[config.mk]
export PLATFORM = asap7
export DESIGN_NAME = regfile_operand_reader
export DESIGN_NICKNAME = d
export VERILOG_FILES = /design/src/rtl/regfile_operand_reader.sv
export SDC_FILE = /design/constraint.sdc
export NUM_CORES = 2
export LEC_CHECK = 0
export BUFFER_PORTS_ARGS = -buffer_cell BUFx2_ASAP7_75t_R
export CAP_MARGIN = 30
export CORE_MARGIN = 1
export CORE_UTILIZATION = 57
export CORNER = BC
export DETAILED_ROUTE_END_ITERATION = 10
export PLACE_DENSITY = 0.79
export SETUP_SLACK_MARGIN = 20.0
export SYNTH_ARGS = -nofsm -noshare
export SYNTH_HDL_FRONTEND = slang
export SYNTH_SLANG_ARGS = --single-unit
[constraint.sdc]
# times in ps, capacitances in fF
create_clock -name clk -period 330 [get_ports clk]
set_input_delay 33 -clock clk [delete_from_list [all_inputs] [get_ports clk]]
set_output_delay 33 -clock clk [all_outputs]
set_load 2 [all_outputs]
[src/rtl/regfile_operand_reader.sv]
// rtl/regfile_operand_reader.sv - register file with a two-operand read port and writeback bypass
// One registered response slot; operands are snapshotted when a request is accepted.
module regfile_operand_reader #(
  parameter int DATA_W   = 32,
  parameter int NUM_REGS = 32,
  parameter int ADDR_W   = 5,
  parameter int ZERO_REG = 1
) (
  input  logic              clk,
  input  logic              reset,
  input  logic              wr_en,
  input  logic [ADDR_W-1:0] wr_addr,
  input  logic [DATA_W-1:0] wr_data,
  input  logic              req_valid,
  output logic              req_ready,
  input  logic [ADDR_W-1:0] req_rs1,
  input  logic [ADDR_W-1:0] req_rs2,
  input  logic [7:0]        req_tag,
  output logic              rsp_valid,
  input  logic              rsp_ready,
  output logic [DATA_W-1:0] rsp_rs1_data,
  output logic [DATA_W-1:0] rsp_rs2_data,
  output logic [7:0]        rsp_tag
);

  localparam logic [ADDR_W:0] NUM_REGS_W = (ADDR_W+1)'(NUM_REGS);

  logic [DATA_W-1:0] regs [NUM_REGS];
  logic              wr_hit;
  logic              accept;
  logic [DATA_W-1:0] rs1_val;
  logic [DATA_W-1:0] rs2_val;

  function automatic logic in_range(input logic [ADDR_W-1:0] idx);
    return ({1'b0, idx} < NUM_REGS_W);
  endfunction

  function automatic logic is_zero_reg(input logic [ADDR_W-1:0] idx);
    return (ZERO_REG != 0) && (idx == '0);
  endfunction

  // Newest value for an index: the writeback in flight this cycle wins over storage.
  function automatic logic [DATA_W-1:0] read_operand(input logic [ADDR_W-1:0] rs);
    logic [DATA_W-1:0] v;
    v = '0;
    for (int i = 0; i < NUM_REGS; i++) begin
      if (rs == i[ADDR_W-1:0]) v = regs[i];
    end
    if (wr_hit && (wr_addr == rs)) v = wr_data;
    if (is_zero_reg(rs) || !in_range(rs)) v = '0;
    return v;
  endfunction

  assign wr_hit    = wr_en && in_range(wr_addr) && !is_zero_reg(wr_addr);
  assign req_ready = !rsp_valid || rsp_ready;
  assign accept    = req_valid && req_ready;

  always_comb begin
    rs1_val = read_operand(req_rs1);
    rs2_val = read_operand(req_rs2);
  end

  always_ff @(posedge clk or negedge reset) begin
    if (!reset) begin
      for (int i = 0; i < NUM_REGS; i++) regs[i] <= '0;
    end else if (wr_hit) begin
      for (int i = 0; i < NUM_REGS; i++) begin
        if (wr_addr == i[ADDR_W-1:0]) regs[i] <= wr_data;
      end
    end
  end

  // Payload only moves on accept, so a stalled or drained response keeps its last contents.
  always_ff @(posedge clk or negedge reset) begin
    if (!reset) begin
      rsp_valid    <= 1'b0;
      rsp_rs1_data <= '0;
      rsp_rs2_data <= '0;
      rsp_tag      <= '0;
    end else if (accept) begin
      rsp_valid    <= 1'b1;
      rsp_rs1_data <= rs1_val;
      rsp_rs2_data <= rs2_val;
      rsp_tag      <= req_tag;
    end else if (rsp_ready) begin
      rsp_valid    <= 1'b0;
    end
  end

endmodule
Word level (Yosys, flattened, before mapping)

Index checks and enable logic that the tools add are counted.

Register bits after elaboration: 1065
Input port bits: 60
Word-level logic and storage cells: 240

Eq/ne operators: 95
Muxes and demuxes: 68
Reductions and logical operators: 42

Operators with widths:

| operator             | number |
|---|---|
| $mux W32             | 66 |
| $eq A5 B5 Y1 const B | 48 |
| $eq A5 B4 Y1 const B | 24 |
| $reduce_and A2 Y1    | 31 |
| $eq A5 B3 Y1 const B | 12 |
| $eq A5 B2 Y1 const B | 6 |
| $eq A5 B1 Y1 const B | 3 |
| $logic_not A5 Y1     | 3 |
| $eq A5 B5 Y1         | 2 |
| $logic_and A1 B1 Y1  | 4 |
| $logic_not A1 Y1     | 2 |
| $mux W1              | 2 |
| $reduce_bool A2 Y1   | 1 |
| $logic_or A1 B1 Y1   | 1 |

Longest topological paths before layout

Word-level depth: 34
Depth in mapped cells: 15
Gate-level depth less buffers: 12

Worst setup path before layout

Ideal clock, no wire load.

Path type: input to register
Start: input port req_rs2[2]
End: register rsp_rs2_data[6]
Library setup time: 14.8 ps
Arrival time: 327.5 ps
Data required time: 315.2 ps
Setup slack: -12.3 ps
Cell stages on the path: 14
Buffers on the path: 2
Path through: BUFx6f > OR2x6 > OR4x1 > BUFx6f > OA222x2 > AND3x1 > AO221x1 > AO222x2 > OA211x2 > AO222x2 > AO222x2 > OAI21x1 > OR5x1 > AO32x2

Word-level cells in the longest chain between the ends: 34
Elaborated cells on any way between the ends: 67
Classes of those cells: eq/ne (32); mux (33); reduce/logical (2)

RTL lines:

| item                    | RTL line | source |
|---|---|---|
| start, declared         | 17       | `input logic [ADDR_W-1:0] req_rs2,` |
| $eq A5 B1 Y1            | 47       | `if (rs == i[ADDR_W-1:0]) v = regs[i];` |
| $mux W32 (31 in series) | 47       |  |
| $mux W32                | 49       | `if (wr_hit && (wr_addr == rs)) v = wr_data;` |
| $mux W32 (*)            | 50       | `if (is_zero_reg(rs) \|\| !in_range(rs)) v = '0;` |
| end signal, assigned    | 83       | `rsp_rs2_data <= rs2_val;` |
| end, declared           | 22       | `output logic [DATA_W-1:0] rsp_rs2_data,` |

Every way passes the cells marked *; elsewhere a longest branch is shown, timed or not.
A chain may end at the register's enable or synchronous reset.

Worst setup path after layout

Start: register regs[928] (netlist bit)
End: register rsp_rs1_data[0]

Word-level cells in the longest chain between the ends: 32

RTL lines:

| item                            | RTL line | source |
|---|---|---|
| start, declared                 | 28       | `logic [DATA_W-1:0] regs [NUM_REGS];` |
| start signal, assigned by index | 68       | `if (wr_addr == i[ADDR_W-1:0]) regs[i] <= wr_data;` |
| $mux W32 (30 in series)         | 47       |  |
| $mux W32                        | 49       |  |
| $mux W32                        | 50       |  |
| end signal, assigned            | 82       | `rsp_rs1_data <= rs1_val;` |
| end, declared                   | 21       | `output logic [DATA_W-1:0] rsp_rs1_data,` |

Every way passes these cells.

==> results.json <==
{
  "dp_slack_ps": -36.8,
  "io-pin-count": 134,
  "power_leakage_nw": 515,
  "coreArea_mm2": 0.00152,
  "grt_first_pass_wirelength_um": 36100,
  "fin_crit_sh_pct": 95.3,
  "cp_max_fo": 3,
  "drtIter0Drc": 2731,
  "switchingPower_mw": 4.61,
  "skew_ps": 11.8,
  "cap_viol_max_count": 0,
  "layout_setup_ws_ps": 15.5,
  "cts_buffers": 55,
  "synth_cell_types": 36,
  "path_cells": "OR4x1, OA211x2, AO221x1, AO221x1, OA211x2, OA222x2, AO21x1, OA222x2, AO221x1, AND4x1, OAI22x1",
  "start_kind": "flop",
  "pwr-share-clk_pct": 25.0,
  "clk_pin_slew_worst_paths_ps": 16,
  "critPathKind": "reg -> reg",
  "p_per_area_mw_per_mm2": 15000,
  "routedLengthm2_um": 7160,
  "r2r_cells": 11,
  "r2r_end": "rsp_rs1_data[0]",
  "yosysWarningCount": 1,
  "syn_inst": 5821,
  "std_cell_rows": 144,
  "h-tree-depth": 2,
  "detail_route.wl_per_cell_um": 3.35,
  "critPathMaxStageDelay_ps": 50,
  "area_delta_synth_final_pct": 11.6,
  "post-route-util_pct": 64.1,
  "slew_headroom_pct": 35.9,
  "die_h_um": 41.1,
  "route.m3.wl_um": 12300,
  "irDropWorstVdd_mv": 5.88,
  "hold_viol": 0,
  "stdcell_count": 7416,
  "tns_ps": 0,
  "grt-ovfl-total": 0,
  "whs_endpoint": "regs[30]",
  "dpl.hpwl_um": 18400,
  "root_buffer": "BUFx8",
  "drt.antenna.violating_nets": 0,
  "syn_area_per_cell_um2": 0.149,
  "clk_latency_ps": 87,
  "die_area_mm2": 0.00169,
  "holdPathStages": 3,
  "synth_seq_cells": 1065,
  "layout_commonest_cell": "AO21x1",
  "cts.sinks": 1065,
  "cp_slowest_cell": "DFFASRHQNx1",
  "drt_wl_total_um": 24900,
  "grt_usage_pct": 17.0,
  "nets": 7074,
  "ys_seq_area_share_pct": 46.4,
  "fillCellCount": 7562,
  "grt_max_degree": 85,
  "num_vias": 69000,
  "cp_common_cell": "AO221x1",
  "grt_pass1_vias": 57600,
  "timing.hold.worst.start": "wr_data[30]",
  "cts_resized": 0,
  "firstDrtPassIters": 7,
  "p_seq_share_pct": 50.3,
  "layout_common_cells": "1242 x AO21x1, 1065 x DFFASRHQNx1, 1065 x TIEHIx1, 1043 x NOR2x1, 288 x BUFx3",
  "syn_area_um2": 870,
  "rrSetupSlack_ps": 16,
  "initial_core_util_pct": 57.4,
  "die_w_um": 41.1,
  "reg2reg_from": "regs[928]",
  "worstHoldPathType": "in -> reg",
  "maxSlewViolCount": 0,
  "switching_share_pct": 31.6,
  "rsz0062_at_grt": "yes",
  "layout-drive-gt1-share_pct": 26.8,
  "viasPerCell": 9.31,
  "gp_congestion": 0.645,
  "numPortBuffers": 133,
  "worstPathArrival_ps": 379,
  "dp_cells": 7209,
  "ctsLongestPathBuffers": 3,
  "worstPathRequired_ps": 395,
  "setup_violations": 0,
  "combPwrFrac_pct": 24.7,
  "status": "finished, final reports clean",
  "intPower_mw": 9.96,
  "max_clock_freq_mhz": 3180,
  "cts_tree": "done",
  "drc": 0,
  "min_period_ps": 314,
  "m4_length_um": 4620,
  "antennaDiodeCount": 0,
  "worst_slew_pin_slew_ps": 205,
  "end_kind": "flop"
}
==> synth_stat cells <==
cell | number | area [um^2]
OR4x1 | 25 | 2.55
OA221x2 | 5 | 1.17
OR5x1 | 20 | 2.33
AO21x1 | 1242 | 109
OA211x2 | 184 | 21.5
DFFASRHQNx1 | 1065 | 404
OA22x2 | 243 | 35.4
OAI21x1 | 44 | 5.13
NAND2x1 | 74 | 6.47
OR2x6 | 1 | 0.175
AO32x2 | 8 | 1.05
OR3x2 | 3 | 0.306
AO32x1 | 47 | 5.48
OAI22x1 | 25 | 3.65
BUFx6f | 7 | 1.02
INVx2 | 1 | 0.0583
OA21x2 | 255 | 26.0
AOI21x1 | 1 | 0.117
BUFx3 | 5 | 0.437
XOR2x2 | 10 | 1.60
AND4x1 | 46 | 4.69
OA33x2 | 3 | 0.437
OR2x2 | 65 | 5.69
AO221x1 | 111 | 16.2
AO22x1 | 52 | 6.82
INVx1 | 105 | 4.59
TIEHIx1 | 1 | 0.0437
OA222x2 | 170 | 29.7
NOR2x1 | 1043 | 91.2
OR3x1 | 71 | 6.21
AOI211x1 | 15 | 2.62
AND3x1 | 124 | 10.8
AO222x2 | 71 | 12.4
AND5x1 | 20 | 2.33
BUFx2 | 590 | 43.0
AND2x2 | 69 | 6.04
==> state kept, by name (all words and copies together), names as in the netlist <==
name / count
rsp_rs2_data: 32
regs: 992
rsp_rs1_data: 32
rsp_valid: 1
rsp_tag: 8
==> what timing repair did <==
action / 4_1_cts / 5_1_grt
setup buffers: 0 / 3
hold buffers: 106 / 0
endpoints found under the setup margin: 0 / 2
endpoints found under the hold margin: 634 / 0
==> how the worst max path moves through the flow <==
stage / slack [ps] / to / cells past startpoint / startpoint
global route: 16 / rsp_rs1_data[0] / 11 / regs[928]
floorplan: -6 / rsp_rs1_data[9] / 14 / req_rs1[3]
global placement: -37 / rsp_rs1_data[20] / 13 / req_rs1[2]
finish: 16 / rsp_rs1_data[0] / 11 / regs[928]
CTS: 22 / rsp_rs1_data[0] / 11 / regs[928]
detailed placement: -37 / rsp_rs1_data[20] / 13 / req_rs1[2]
==> cells by family after synthesis <==
kind of cell,Yosys count,share of synthesized area [%]
other,1,0.00503
AND/OR/NAND/NOR,1561,16.0
XOR/XNOR,10,0.184
flip-flops,1065,46.4
buffers and inverters,708,5.65
AO/OA/AOI/OAI,2476,31.8
==> layer usage <==
layer  global-route usage (%)  share of wire, %
M5                       3.48               3.3
M2                       39.8                29
M7                          0                 0
M4                       5.32                19
M3                       35.0                49
M6                          0             0.096
==> critical path, delay by kind of cell, from the launching register on <==
kind / cells / cell delay (ps)
AO/OA/AOI/OAI: 9 / 200
flip-flops: 1 / 50
AND/OR/NAND/NOR: 2 / 42
==> through the flow <==
stage / instance area, um^2 / hold WS [ps] / power [mW]
floorplan: 917 / 16.1 / 10.1
global placement: 940 / 38.9 / 10.8
detailed placement: 940 / 38.5 / 10.9
CTS: 971 / 0.742 / 14.5
global route: 971 / 3.66 / 14.9
finish: 971 / 8.60 / 14.6
==> power groups by stage <==
stage / sequential [mW] / combinational, mW / clock [mW]
6_report: 7.32 / 3.60 / 3.64
3_5_place_dp: 7.38 / 3.51 / 0
5_1_grt: 7.37 / 3.73 / 3.76
2_1_floorplan: 7.14 / 2.95 / 0
4_1_cts: 7.29 / 3.56 / 3.63
3_3_place_gp: 7.36 / 3.44 / 0
==> cell type report <==
| class | instances | area, um^2 | area share [%] |
|---|---|---|---|
| clock inverter | 11 | 0.889 | 0.0916 |
| timing repair buffer | 674 | 64.4 | 6.64 |
| sequential | 1065 | 404 | 41.6 |
| multi-input combinational | 4047 | 418 | 43.0 |
| tap | 361 | 10.5 | 1.08 |
| tie | 1065 | 46.6 | 4.80 |
| clock buffer | 87 | 22.3 | 2.29 |
| inverter | 106 | 4.68 | 0.482 |
Note: power is estimated with default switching activity, not from simulation.
